==> src/rtl/rx_bit_sequencer_pkg.sv <==
// Shared definitions for the UART receive engine blocks.
//   - ST_IDLE / ST_RUN : bit sequencer state encodings
//   - DEF_DIV_W / DEF_CNT_W : default divisor and frame-count widths
package rx_bit_sequencer_pkg;

    localparam int unsigned DEF_DIV_W = 19;
    localparam int unsigned DEF_CNT_W = 4;

    typedef enum logic {
        ST_IDLE = 1'b0,
        ST_RUN  = 1'b1
    } rx_state_t;

endpackage

==> src/rtl/rx_bit_sequencer_if.sv <==
// Control/status bundle between the receive control FSM and the bit sequencer.
//   master (control FSM) : drives start, abort, divisor, bit_count, half_first
//                          and observes busy, btu, done, count
//   slave  (sequencer)   : the reverse
interface rx_bit_sequencer_if
    import rx_bit_sequencer_pkg::*;
#(
    parameter int unsigned DIV_W = DEF_DIV_W,
    parameter int unsigned CNT_W = DEF_CNT_W
) ();

    logic             start;
    logic             abort;
    logic [DIV_W-1:0] divisor;
    logic [CNT_W-1:0] bit_count;
    logic             half_first;
    logic             busy;
    logic             btu;
    logic             done;
    logic [CNT_W-1:0] count;

    modport master (
        output start, abort, divisor, bit_count, half_first,
        input  busy, btu, done, count
    );

    modport slave (
        input  start, abort, divisor, bit_count, half_first,
        output busy, btu, done, count
    );

endinterface

==> src/rtl/rx_bit_sequencer_bit_timer.sv <==
// Bit-time down-counter with load/reload and terminal-count decode.
//   Clk, Rst  : clock, synchronous active-high reset
//   clr       : force timer to 0 (frame cancelled)
//   en        : allow decrement
//   load      : load load_val at the start of a frame (first interval)
//   reload    : load load_val at each bit-time-up
//   load_val  : value for load/reload
//   tc        : timer == 1, the last cycle of the current interval
module rx_bit_sequencer_bit_timer
    import rx_bit_sequencer_pkg::*;
#(
    parameter int unsigned DIV_W = DEF_DIV_W
) (
    input  logic             Clk,
    input  logic             Rst,
    input  logic             clr,
    input  logic             en,
    input  logic             load,
    input  logic             reload,
    input  logic [DIV_W-1:0] load_val,
    output logic             tc
);

    logic [DIV_W-1:0] timer;

    // Down-counter that parks at 1 until reloaded.
    always_ff @(posedge Clk) begin
        if (Rst || clr) begin
            timer <= '0;
        end else if (load || reload) begin
            timer <= load_val;
        end else if (en && (timer > DIV_W'(1))) begin
            timer <= timer - DIV_W'(1);
        end
    end

    assign tc = (timer == DIV_W'(1));

endmodule

==> src/rtl/rx_bit_sequencer.sv <==
// Bit-time generator and bit counter for the UART receive engine.
// On an accepted start it emits one btu strobe per bit time (optionally with a
// half-length first interval) and pulses done together with the final btu.
//   Clk, Rst : clock, synchronous active-high reset
//   bus      : slave side of rx_bit_sequencer_if
//              (start/abort/divisor/bit_count/half_first in,
//               busy/btu/done/count out)
module rx_bit_sequencer
    import rx_bit_sequencer_pkg::*;
#(
    parameter int unsigned DIV_W = DEF_DIV_W,
    parameter int unsigned CNT_W = DEF_CNT_W
) (
    input  logic                Clk,
    input  logic                Rst,
    rx_bit_sequencer_if.slave   bus
);

    rx_state_t        state;
    logic [DIV_W-1:0] div_l;
    logic [CNT_W-1:0] bc_l;
    logic [CNT_W-1:0] count;

    logic             accept;
    logic [DIV_W-1:0] div_in;
    logic [DIV_W-1:0] div_half;
    logic [DIV_W-1:0] first_val;
    logic             tc;
    logic             btu_c;
    logic             done_c;

    // A start with a zero-length frame is ignored in every state.
    assign accept    = bus.start && (bus.bit_count != '0);
    assign div_in    = (bus.divisor == '0) ? DIV_W'(1) : bus.divisor;
    assign div_half  = div_in >> 1;
    assign first_val = bus.half_first ? ((div_half == '0) ? DIV_W'(1) : div_half)
                                      : div_in;

    // Strobe is a decode of registered state; a restart or abort on the same
    // edge swallows it so the cancelled frame never reports a bit or done.
    assign btu_c  = (state == ST_RUN) && tc && !bus.abort && !accept;
    assign done_c = btu_c && (count == (bc_l - CNT_W'(1)));

    // State, latched frame parameters and completed-bit count.
    always_ff @(posedge Clk) begin
        if (Rst) begin
            state <= ST_IDLE;
            count <= '0;
            div_l <= DIV_W'(1);
            bc_l  <= '0;
        end else if (bus.abort) begin
            state <= ST_IDLE;
            count <= '0;
        end else if (accept) begin
            state <= ST_RUN;
            div_l <= div_in;
            bc_l  <= bus.bit_count;
            count <= '0;
        end else if (btu_c) begin
            count <= count + CNT_W'(1);
            if (done_c) begin
                state <= ST_IDLE;
            end
        end
    end

    rx_bit_sequencer_bit_timer #(
        .DIV_W (DIV_W)
    ) u_bit_timer (
        .Clk      (Clk),
        .Rst      (Rst),
        .clr      (bus.abort),
        .en       (state == ST_RUN),
        .load     (accept && !bus.abort),
        .reload   (btu_c),
        .load_val (accept ? first_val : div_l),
        .tc       (tc)
    );

    assign bus.busy  = (state == ST_RUN);
    assign bus.btu   = btu_c;
    assign bus.done  = done_c;
    assign bus.count = count;

endmodule
==> src/flat_wrapper.sv <==
// flat-port wrapper written by rule: the top's interface ports become plain ports
module rx_bit_sequencer_flat import rx_bit_sequencer_pkg::*;
#(
    parameter int unsigned DIV_W = DEF_DIV_W,
    parameter int unsigned CNT_W = DEF_CNT_W
)
  (Clk, Rst, bus_start, bus_abort, bus_divisor, bus_bit_count, bus_half_first, bus_busy, bus_btu, bus_done, bus_count);
  rx_bit_sequencer_if #(.DIV_W(DIV_W), .CNT_W(CNT_W)) bus_i ();
  input  logic Clk;
  input  logic Rst;
  input wire logic [$bits(bus_i.start)-1:0] bus_start;
  input wire logic [$bits(bus_i.abort)-1:0] bus_abort;
  input wire logic [$bits(bus_i.divisor)-1:0] bus_divisor;
  input wire logic [$bits(bus_i.bit_count)-1:0] bus_bit_count;
  input wire logic [$bits(bus_i.half_first)-1:0] bus_half_first;
  output wire logic [$bits(bus_i.busy)-1:0] bus_busy;
  output wire logic [$bits(bus_i.btu)-1:0] bus_btu;
  output wire logic [$bits(bus_i.done)-1:0] bus_done;
  output wire logic [$bits(bus_i.count)-1:0] bus_count;
  assign bus_i.start = bus_start;
  assign bus_i.abort = bus_abort;
  assign bus_i.divisor = bus_divisor;
  assign bus_i.bit_count = bus_bit_count;
  assign bus_i.half_first = bus_half_first;
  assign bus_busy = bus_i.busy;
  assign bus_btu = bus_i.btu;
  assign bus_done = bus_i.done;
  assign bus_count = bus_i.count;
  rx_bit_sequencer #(.DIV_W(DIV_W), .CNT_W(CNT_W)) u_core (.Clk(Clk), .Rst(Rst), .bus(bus_i));
endmodule
==> config.mk <==
export PLATFORM = asap7
export DESIGN_NAME = rx_bit_sequencer_flat
export DESIGN_NICKNAME = d
export VERILOG_FILES = /design/src/rtl/rx_bit_sequencer_pkg.sv /design/src/rtl/rx_bit_sequencer_if.sv /design/src/rtl/rx_bit_sequencer_bit_timer.sv /design/src/rtl/rx_bit_sequencer.sv /design/src/flat_wrapper.sv
export SDC_FILE = /design/constraint.sdc
export NUM_CORES = 1
export LEC_CHECK = 0
export BUFFER_PORTS_ARGS = -buffer_cell BUFx2_ASAP7_75t_R
export CAP_MARGIN = 20
export CORE_MARGIN = 0.75
export CORE_UTILIZATION = 55
export CORNER = TC
export DETAILED_ROUTE_END_ITERATION = 16
export PLACE_DENSITY = 0.74
export SYNTH_ARGS = -nofsm -noshare
export SYNTH_HDL_FRONTEND = slang
export SYNTH_SLANG_ARGS = --single-unit
==> constraint.sdc <==
# times in ps, capacitances in fF
create_clock -name Clk -period 500 [get_ports Clk]
set_input_delay 75 -clock Clk [delete_from_list [all_inputs] [get_ports Clk]]
set_output_delay 75 -clock Clk [all_outputs]
set_load 3 [all_outputs]
==> asap7_excerpts/config.mk <==
# Some lines of asap7/config.mk
# The design's config.mk overrides what is set with ?=.
export DONT_USE_CELLS          = *x1p*_ASAP7* *xp*_ASAP7*
export DONT_USE_CELLS          += SDF* ICG*
export IO_PLACER_H             ?= M4
export IO_PLACER_V             ?= M5
export MIN_ROUTING_LAYER       ?= M2
export MIN_CLK_ROUTING_LAYER   ?= M4
export MAX_ROUTING_LAYER       ?= M7
==> asap7_excerpts/tech.lef <==
# Some lines of asap7/lef/asap7_tech_1x_201209.lef
LAYER M1
  TYPE ROUTING ;
  DIRECTION VERTICAL ;
  PITCH 0.036 ;
  WIDTH 0.018 ;
END M1
LAYER M2
  TYPE ROUTING ;
  DIRECTION HORIZONTAL ;
  WIDTH 0.018 ;
  PITCH 0.045 0.036 ;
END M2
LAYER M3
  TYPE ROUTING ;
  DIRECTION VERTICAL ;
  PITCH 0.036 ;
  WIDTH 0.018 ;
END M3
LAYER M4
  TYPE ROUTING ;
  DIRECTION HORIZONTAL ;
  PITCH 0.048 ;
  WIDTH 0.024 ;
END M4
LAYER M5
  TYPE ROUTING ;
  DIRECTION VERTICAL ;
  PITCH 0.048 ;
  WIDTH 0.024 ;
END M5
LAYER M6
  TYPE ROUTING ;
  DIRECTION HORIZONTAL ;
  PITCH 0.064 ;
  WIDTH 0.032 ;
END M6
LAYER M7
  TYPE ROUTING ;
  DIRECTION VERTICAL ;
  PITCH 0.064 ;
  WIDTH 0.032 ;
  TYPE ROUTING ;
  DIRECTION VERTICAL ;
END M7
# Some lines of asap7/lef/asap7sc7p5t_28_R_1x_220121a.lef
SITE asap7sc7p5t
  CLASS CORE ;
  SIZE 0.054 BY 0.270 ;
END asap7sc7p5t
==> asap7_excerpts/setRC.tcl <==
# Some lines of asap7/setRC.tcl
# kohm/um and fF/um, for estimates until the routed wires are extracted.
set_layer_rc -layer M2 -resistance 4.62311E-02 -capacitance 1.84542E-01
set_layer_rc -layer M3 -resistance 3.63251E-02 -capacitance 1.53955E-01
set_layer_rc -layer M4 -resistance 2.03083E-02 -capacitance 1.89434E-01
set_layer_rc -layer M5 -resistance 1.93005E-02 -capacitance 1.71593E-01
set_layer_rc -layer M6 -resistance 1.18619E-02 -capacitance 1.76146E-01
set_layer_rc -layer M7 -resistance 1.25311E-02 -capacitance 1.47030E-01
set_wire_rc -signal -resistance 3.23151E-02 -capacitance 1.73323E-01
set_wire_rc -clock -resistance 5.13971E-02 -capacitance 1.44549E-01
==> asap7_excerpts/cells.lib <==
/* An excerpt, not the whole library; the values are those that the flow read. It holds, for a
   selection of cell families, the type with the most total area after synthesis of run 1. It also
   covers part of the worst setup path after layout of run 1. Delay tables are given for some arcs
   of that path, cut to the rows and columns near its slews and loads. Where several tables fit an
   arc's edges, the slowest sets its delay; tables that set no delay on this path are left out.
   Further tables are examples, with their first few index points only. Units and nominal
   conditions, the same in each file, are given once. Everything else is left out. */
/* asap7/lib/NLDM/asap7sc7p5t_INVBUF_RVT_TT_nldm_220122.lib.gz */
library (asap7sc7p5t_INVBUF_RVT_TT_nldm_211120) {
  delay_model : table_lookup;
  capacitive_load_unit (1,ff);
  leakage_power_unit : "1pW";
  time_unit : "1ps";
  voltage_unit : "1V";
  nom_temperature : 25;
  nom_voltage : 0.7;
  operating_conditions (PVT_0P7V_25C) {
    process : 1;
    temperature : 25;
    voltage : 0.7;
  }
  lu_table_template (delay_template_7x7_x1) {
    variable_1 : input_net_transition;
    variable_2 : total_output_net_capacitance;
  }
  cell (BUFx2_ASAP7_75t_R) {
    area : 0.0729;
    pin (Y) {
      direction : output;
      function : "A";
      timing () {
        related_pin : "A";
        timing_sense : positive_unate;
        timing_type : combinational;
        cell_rise (delay_template_7x7_x1) {
          index_1 ("5, 10, 20");
          index_2 ("2.88, 5.76");
          values ( \
            "20.4947, 26.5415", \
            "22.2233, 28.3809", \
            "25.515, 31.5351" \
          );
        }
      }
    }
    pin (A) {
      direction : input;
      capacitance : 0.534279;
    }
  }
}
/* asap7/lib/NLDM/asap7sc7p5t_OA_RVT_TT_nldm_211120.lib.gz */
library (asap7sc7p5t_OA_RVT_TT_nldm_211120) {
  lu_table_template (delay_template_7x7_x1) {
    variable_1 : input_net_transition;
    variable_2 : total_output_net_capacitance;
  }
  cell (OA211x2_ASAP7_75t_R) {
    area : 0.11664;
    leakage_power () {
      value : 158.446;
    }
    pin (Y) {
      direction : output;
      function : "(A1 * B * C) + (A2 * B * C)";
      timing () {
        related_pin : "B";
        timing_sense : positive_unate;
        timing_type : combinational;
        when : "(A1 * !A2 * C)";
        cell_rise (delay_template_7x7_x1) {
          index_1 ("20, 40");
          index_2 ("1.44, 2.88, 5.76");
          values ( \
            "30.5514, 34.6914, 41.607", \
            "35.2752, 39.3389, 46.2939" \
          );
        }
      }
    }
    pin (A1) {
      direction : input;
      capacitance : 0.488092;
    }
    pin (A2) {
      direction : input;
      capacitance : 0.516908;
    }
    pin (B) {
      direction : input;
      capacitance : 0.393812;
    }
    pin (C) {
      direction : input;
      capacitance : 0.404454;
    }
  }
}
/* asap7/lib/NLDM/asap7sc7p5t_SEQ_RVT_TT_nldm_220123.lib */
library (asap7sc7p5t_SEQ_RVT_TT_nldm_220123) {
  lu_table_template (delay_template_7x7) {
    variable_1 : input_net_transition;
    variable_2 : total_output_net_capacitance;
  }
  power_lut_template (passive_power_template_7x1) {
    variable_1 : input_transition_time;
  }
  cell (DFFHQNx1_ASAP7_75t_R) {
    area : 0.2916;
    leakage_power () {
      value : 229.737;
    }
    pin (QN) {
      direction : output;
      function : "IQN";
      timing () {
        related_pin : "CLK";
        timing_sense : non_unate;
        timing_type : rising_edge;
        cell_rise (delay_template_7x7) {
          index_1 ("40, 80");
          index_2 ("2.88, 5.76");
          values ( \
            "70.0953, 83.3979", \
            "77.5282, 90.8352" \
          );
        }
      }
    }
    pin (CLK) {
      direction : input;
      capacitance : 0.474736;
      internal_power () {
        when : "(!D * !QN)";
        fall_power (passive_power_template_7x1) {
          index_1 ("5, 10, 20");
          values ( \
            "0.573837, 0.570405, 0.564506" \
          );
        }
      }
    }
    pin (D) {
      direction : input;
      capacitance : 0.558822;
    }
    ff (IQN,IQNN) {
      clocked_on : "CLK";
      next_state : "!D";
    }
  }
}
/* asap7/lib/NLDM/asap7sc7p5t_SIMPLE_RVT_TT_nldm_211120.lib.gz */
library (asap7sc7p5t_SIMPLE_RVT_TT_nldm_211120) {
  lu_table_template (delay_template_7x7_x1) {
    variable_1 : input_net_transition;
    variable_2 : total_output_net_capacitance;
  }
  cell (AND3x1_ASAP7_75t_R) {
    area : 0.08748;
    pin (Y) {
      direction : output;
      function : "(A * B * C)";
      timing () {
        related_pin : "B";
        timing_sense : positive_unate;
        timing_type : combinational;
        cell_rise (delay_template_7x7_x1) {
          index_1 ("20, 40, 80");
          index_2 ("1.44, 2.88");
          values ( \
            "30.0796, 36.5231", \
            "34.1009, 40.6426", \
            "39.9638, 46.6283" \
          );
        }
      }
    }
    pin (A) {
      direction : input;
      capacitance : 0.589755;
    }
    pin (B) {
      direction : input;
      capacitance : 0.553015;
    }
    pin (C) {
      direction : input;
      capacitance : 0.55229;
    }
  }
  cell (NAND2x1_ASAP7_75t_R) {
    area : 0.08748;
    leakage_power () {
      value : 91.2355;
    }
    pin (Y) {
      direction : output;
      function : "(!A) + (!B)";
    }
    pin (A) {
      direction : input;
      capacitance : 0.990183;
    }
    pin (B) {
      direction : input;
      capacitance : 0.990331;
    }
  }
}
* The excerpt's cells in the synthesized netlist of run 1
Cells by type:
- DFFHQNx1 | number 47, area of all instances 13.705 µm²
- OA211x2 | number 43, area of all instances 5.016 µm²
- NAND2x1 | number 44, area of all instances 3.849 µm²
- AND3x1 | number 28, area of all instances 2.449 µm²
- BUFx2 | number 24, area of all instances 1.750 µm²
- other types (28) | number 202, area of all instances 20.295 µm²
- total | number 388, area of all instances 47.064 µm²

* Slew, load and delay along the final worst setup path of run 1
Extracted parasitics: loads include the wires, and delays are computed at the effective capacitance, not at the whole load.
Start of the path: path type register -> output, launch clock arrival 56.0 ps
Arc by arc:
- DFFHQNx1 | pins CLK to QN, transitions rise to rise, input wire delay 0.0 ps, input slew 41.3 ps, fanout 6, load capacitance 4.67 fF, cell delay 78.5 ps, arrival at the output 134.5 ps
- AND4x1 | pins B to Y, transitions rise to rise, input wire delay 0.3 ps, input slew 53.8 ps, fanout 5, load capacitance 4.31 fF, cell delay 54.9 ps, arrival at the output 189.7 ps
- AND5x1 | pins C to Y, transitions rise to rise, input wire delay 0.7 ps, input slew 47.4 ps, fanout 2, load capacitance 1.42 fF, cell delay 49.0 ps, arrival at the output 239.4 ps
- AND3x1 | pins B to Y, transitions rise to rise, input wire delay 0.2 ps, input slew 22.6 ps, fanout 3, load capacitance 2.34 fF, cell delay 34.6 ps, arrival at the output 274.2 ps
- OA211x2 | pins B to Y, transitions rise to rise, input wire delay 0.1 ps, input slew 27.5 ps, fanout 1, load capacitance 0.63 fF, cell delay 30.0 ps, arrival at the output 304.4 ps
- BUFx2 | pins A to Y, transitions rise to rise, input wire delay 0.0 ps, input slew 10.8 ps, fanout 1, load capacitance 3.21 fF, cell delay 23.0 ps, arrival at the output 327.4 ps
End of the path: data arrival time 327.7 ps, required time 425.0 ps, setup slack 97.3 ps

==> results of run 1 <==
==> per-layer routing <==
metal	part of all wire, %	vias to the layer above	GRT usage [%]
M3	48	233	20.1
M5	2.0	0	2.24
M7	0	-	0
M6	0	0	0
M2	41	1954	25.2
M4	8.5	25	2.01
M1	-	1441	-
==> registers in the layout, indices dropped and copies added, names as in the netlist <==
register,flops
u_core.u_bit_timer.timer,19
u_core.bus.busy,1
u_core.div_l,19
u_core.bus.count,4
u_core.bc_l,4
==> cell usage in the layout (no fill, tap or decap), drive strengths merged, types with 8 or more instances in the layout <==
cell,netlist,routed
AO21,27,27
AND5,13,13
INV,30,30
OR3,13,13
AND2,30,30
OR4,10,10
AND4,12,12
DFFHQN,47,47
AND3,28,28
NAND2,44,44
OA211,43,43
XNOR2,8,8
AO221,8,8
OA21,9,9
BUF,31,46
==> cell usage after synthesis, drive strengths merged, types with 8 or more instances <==
cell type	count	area (µm²)
INV	30	1.33
AND3	28	2.45
NAND2	44	3.85
BUF	31	2.48
OA21	9	0.919
AO21	27	2.36
XNOR2	8	1.28
AND5	13	1.69
OA211	43	5.02
OR3	13	1.14
AND2	30	2.62
AND4	12	1.24
DFFHQN	47	13.7
AO221	8	1.17
OR4	10	1.02
==> area by class of cell <==
class | instances | area, µm² | share of cell area [%]
clock buffers | 7 | 0.685 | 1.36
inverters | 30 | 1.33 | 2.63
multi-input cells | 280 | 29.6 | 58.6
flip-flops and latches | 47 | 13.7 | 27.2
well taps | 68 | 1.98 | 3.93
repair buffers | 39 | 3.15 | 6.25
==> through the flow <==
step | worst slack, ps | instances | instance area (µm²) | power (mW) | hold WS [ps]
floorplan | 176 | 388 | 47.1 | 0.202 | 66.0
global placement | 88.3 | 462 | 49.4 | 0.211 | 67.6
detailed placement | 101 | 463 | 49.5 | 0.212 | 68.4
CTS | 98.0 | 470 | 50.2 | 0.266 | 43.3
global route | 86.2 | 471 | 50.4 | 0.275 | 40.9
finish | 97.3 | 471 | 50.4 | 0.267 | 44.2
==> where the power goes <==
| group | leakage (nW) | switching, mW | internal [mW] | total, mW |
|---|---|---|---|---|
| clock | 0.784 | 0.0353 | 0.0222 | 0.0576 |
| sequential | 10.5 | 0.00577 | 0.118 | 0.124 |
| combinational | 31.3 | 0.0458 | 0.0390 | 0.0848 |
==> logic make-up after synthesis <==
family / Yosys count
AND/OR/NAND/NOR: 166
flip-flops: 47
buffers and inverters: 61
XOR/XNOR: 8
AO/OA/AOI/OAI: 106
==> worst min path at each step <==
stage	start	endpoint	slack, ps
floorplan	u_core.div_l[0]$_SDFFE_PP1P_	u_core.div_l[0]$_SDFFE_PP1P_	66
global placement	u_core.div_l[0]$_SDFFE_PP1P_	u_core.div_l[0]$_SDFFE_PP1P_	68
detailed placement	u_core.div_l[0]$_SDFFE_PP1P_	u_core.div_l[0]$_SDFFE_PP1P_	68
CTS	bus_bit_count[1]	u_core.bc_l[1]$_SDFFE_PP0P_	43
global route	bus_bit_count[1]	u_core.bc_l[1]$_SDFFE_PP0P_	41
finish	bus_bit_count[1]	u_core.bc_l[1]$_SDFFE_PP0P_	44
==> flow_summary.yaml, run 1 <==
drt:
  wl_m2_um: 382
  finalWirelength_um: 927
  via_count: 3653
  wl_per_cell_um: 1.97
  m3WireLength_um: 445
  dr.pass1.iters: 4
  via_per_inst: 7.76
  wl_m4_um: 79
  drc: 0
  drt-initial-drc-count: 82
  drtAntennaViolNets: 0
setup_path:
  rrSetupSlack_ps: 124
  cp_max_fo: 6
  max_stage_delay_ps: 78
  rr_startpoint: "u_core.u_bit_timer.timer[7]$_SDFFE_PP0P_"
  worstPathArrival_ps: 328
  worstPathCellList: "AND4x1 > AND5x1 > AND3x1 > OA211x2 > BUFx2"
  crit_path_start_kind: "flop"
  crit_start: "u_core.u_bit_timer.timer[7]$_SDFFE_PP0P_"
  worst-path-stages: 5
  cp_top_family: "simple AND/OR/NAND/NOR gates"
  reg2reg_to: "u_core.u_bit_timer.timer[12]$_SDFFE_PP0P_"
  crit_slowest_cell: "DFFHQNx1"
  required_ps: 425
  cp-endpoint: "bus_done"
  critical_path.endpoint_type: "output port"
  r2r_cells: 5
  worstSetupPathType: "reg -> out"
  crit_buf_inv: 1
yosys:
  async_flop_share_pct: 0
  synth_cell_types: 33
  syn_inst: 388
  ys_seq_elements: 47
  syn_area_um2: 47.1
  synth_xor_area_share_pct: 2.73
  synth_area_per_cell_um2: 0.121
  yosysWarnings: 1
  synth_comb_area_leader: "simple AND/OR/NAND/NOR gates"
  syn_nets: 416
  synthSimpleGateAreaFrac_pct: 33.9
  synth_compound_area_share_pct: 26.2
  ys.flop_type: "DFFHQNx1"
  yosysSeqAreaShare_pct: 29.1
  synthAdderAreaFrac_pct: 0
die:
  io_pins: 35
  core_um2: 84.8
  die_x_um: 10.8
  die-area_um2: 116
  die_h_um: 10.8
  num_rows: 34
  initial_core_util_pct: 55.5
sta:
  setup_violations: 0
  hold_viol: 0
  drv_slew: 0
  min_period_ps: 403
  fin_crit_sh_pct: 80.5
  fmax_ghz: 2.48
  tightest_slew_ps: 169
  finClkSkew_ps: 6.41
  rsz0062_at_grt: "no"
  finalSetupTns_ps: 0
  slew_headroom_pct: 47.1
global_route:
  grt_usage_pct: 10.2
  grt_pass1_vias: 3278
  grt_max_degree: 36
  grt.overflow.total: 0
  grt_pass1_wl_mm: 1.50
clock_tree:
  clock_path_buffers: 2
  path_clk_slew_ps: 42
  cts_setup_buffers: 0
  cts.repair.resized: 0
  cts.htree.levels: 2
  cts_tree: "built"
  clock_latency_ps: 58
  clkSinkCount: 47
  hold_buffers: 0
  clockRootBuffer: "BUFx2"
  cts_buffers: 5
final_layout:
  utilization_pct: 59.5
  n_fill_cell: 498
  area_delta_synth_final_pct: 7.09
  antenna_cells: 0
  drive_gt1_share_pct: 36.2
  nets: 431
placed_design:
  place_hpwl_um: 679
  port_buffers: 34
  gp_congestion: 0.581
power:
  vdd_drop_max_v: 0.00165
  power_leakage_nw: 42.5
  power-per-cell-area_nw_per_um2: 5290
hold_path:
  hold_path.class: "in -> reg"
  holdPathStages: 2
job:
  maxCapViolations: 0
run_status:
  status: "finished, final reports clean"
Note: power is estimated with default switching activity, not from simulation.
==> inputs of run 2 (changes only) <==
Settings changed: CORE_UTILIZATION 55 to 54, PLACE_DENSITY 0.74 to 0.75.
Clock period 500 ps to 370 ps, I/O delays scaled along.
==> run 2 against run 1 <==
Effect of this change:
- register-to-register slack worse by 110 ps
- sequential power is 35% higher
- critical path depth is the same
- final cell count rose by 4.2%
- clock skew about the same
- worst hold slack worse by 21 ps
- non-clock buffer count is 19 higher
- critical path type unchanged
- largest cell class unchanged
==> flow_summary.yaml, run 2 (same netlist as run 1, synthesis figures left out) <==
run_status:
  status: "finished, final reports clean"
setup_path:
  rrSetupSlack_ps: 19
  worst-path-stages: 5
  critical_path.endpoint_type: "output port"
  cp_top_family: "simple AND/OR/NAND/NOR gates"
  rr_startpoint: "u_core.u_bit_timer.timer[8]$_SDFFE_PP0P_"
  crit_path_start_kind: "flop"
  max_stage_delay_ps: 69
  cp-endpoint: "bus_done"
  crit_start: "u_core.u_bit_timer.timer[8]$_SDFFE_PP0P_"
  r2r_cells: 7
  worstPathArrival_ps: 306
  required_ps: 315
  worstSetupPathType: "reg -> out"
  crit_slowest_cell: "DFFHQNx1"
  cp_max_fo: 5
  crit_buf_inv: 1
  reg2reg_to: "u_core.u_bit_timer.timer[2]$_SDFFE_PP0P_"
  worstPathCellList: "AND4x2 > AND5x1 > AND3x2 > OA211x2 > BUFx2"
global_route:
  grt_usage_pct: 9.59
  grt_pass1_vias: 3308
  grt_pass1_wl_mm: 1.52
  grt_max_degree: 38
  grt.overflow.total: 0
power:
  power-per-cell-area_nw_per_um2: 7010
  power_mw: 0.365
  vdd_drop_max_v: 0.00198
  power_leakage_nw: 45.6
final_layout:
  final_cell_mix: "DFFHQNx1, NAND2x1, OA211x2"
  area_delta_synth_final_pct: 10.7
  postLayoutCellArea_um2: 52.1
  antenna_cells: 0
  final_common_cell: "DFFHQNx1"
  drive_gt1_share_pct: 39.7
  reg.largest.list: "u_core.div_l (19), u_core.u_bit_timer.timer (19)"
  utilization_pct: 61.1
  nets: 450
drt:
  wl_m2_um: 391
  drt-initial-drc-count: 109
  finalWirelength_um: 964
  dr.pass1.iters: 4
  via_per_inst: 7.73
  via_count: 3796
  m3WireLength_um: 465
  drtAntennaViolNets: 0
  drc: 0
  wl_m4_um: 91
  wl_per_cell_um: 1.96
die:
  die_h_um: 10.8
  num_rows: 34
  initial_core_util_pct: 55.2
  die-area_um2: 117
  io_pins: 35
  core_um2: 85.3
  die_x_um: 10.8
clock_tree:
  cts_tree: "built"
  hold_buffers: 0
  clock_latency_ps: 58
  clockRootBuffer: "BUFx2"
  path_clk_slew_ps: 46
  clock_path_buffers: 2
  cts.htree.levels: 2
  clkSinkCount: 47
  cts_buffers: 5
sta:
  whs_ps: 23.0
  min_period_ps: 362
  finClkSkew_ps: 6.46
  tightest_slew_ps: 142
  setup_violations: 0
  fin_crit_sh_pct: 97.8
  finalSetupTns_ps: 0
  drv_slew: 0
  rsz0062_at_grt: "no"
  fmax_ghz: 2.76
  slew_headroom_pct: 55.6
  hold_viol: 0
placed_design:
  place_hpwl_um: 691
  gp_congestion: 0.591
  place_area_um2: 50.3
  port_buffers: 34
hold_path:
  hold_path.class: "in -> reg"
job:
  maxCapViolations: 0
run 2: cell type report:
type / instances / area [µm²]
clock buffer: 8 / 0.671
fill: 450 / 33.2
sequential: 47 / 13.7
inverter: 30 / 1.33
timing repair buffer: 58 / 4.75
multi-input combinational: 280 / 29.6
tap: 68 / 1.98
run 2: metal layers:
layer  vias up  track usage, %  share of wire (%)
M7           -               0                  0
M6           0               0                  0
M5           0            1.78                1.7
M4          29            1.87                9.4
M3         263            18.6                 48
M2        2024            24.3                 41
M1        1480               -                  -
run 2: what timing repair did:
action                     in CTS  in global routing
setup endpoints to repair       1                  1
gates resized for setup         0                  3
pin swaps                       0                  2
cloned                          0                  0
hold endpoints to repair        0                  0
setup buffers                   4                  8
run 2: metrics by stage:
step | setup slack (ps) | std cells
2_1_floorplan | 69.9 | 388
3_3_place_gp | 35.5 | 471
3_5_place_dp | 30.8 | 471
4_1_cts | 0.257 | 483
5_1_grt | 2.10 | 491
6_report | 8.03 | 491
run 2: worst min path at each step:
stage	start	to	slack, ps	cells after the start
after floorplan	u_core.div_l[0]$_SDFFE_PP1P_	u_core.div_l[0]$_SDFFE_PP1P_	66	2
after global placement	u_core.div_l[0]$_SDFFE_PP1P_	u_core.div_l[0]$_SDFFE_PP1P_	68	2
after detailed placement	u_core.div_l[0]$_SDFFE_PP1P_	u_core.div_l[0]$_SDFFE_PP1P_	69	2
after CTS	bus_bit_count[1]	u_core.bc_l[1]$_SDFFE_PP0P_	23	2
after global routing	bus_bit_count[1]	u_core.bc_l[1]$_SDFFE_PP0P_	20	2
final	bus_bit_count[1]	u_core.bc_l[1]$_SDFFE_PP0P_	23	2
run 2: power by group:
group / internal, mW / total [mW] / switching [mW] / leakage, nW
registers: 0.160 / 0.167 / 0.00680 / 10.5
clock network: 0.0262 / 0.0759 / 0.0497 / 0.682
logic: 0.0575 / 0.123 / 0.0651 / 34.5
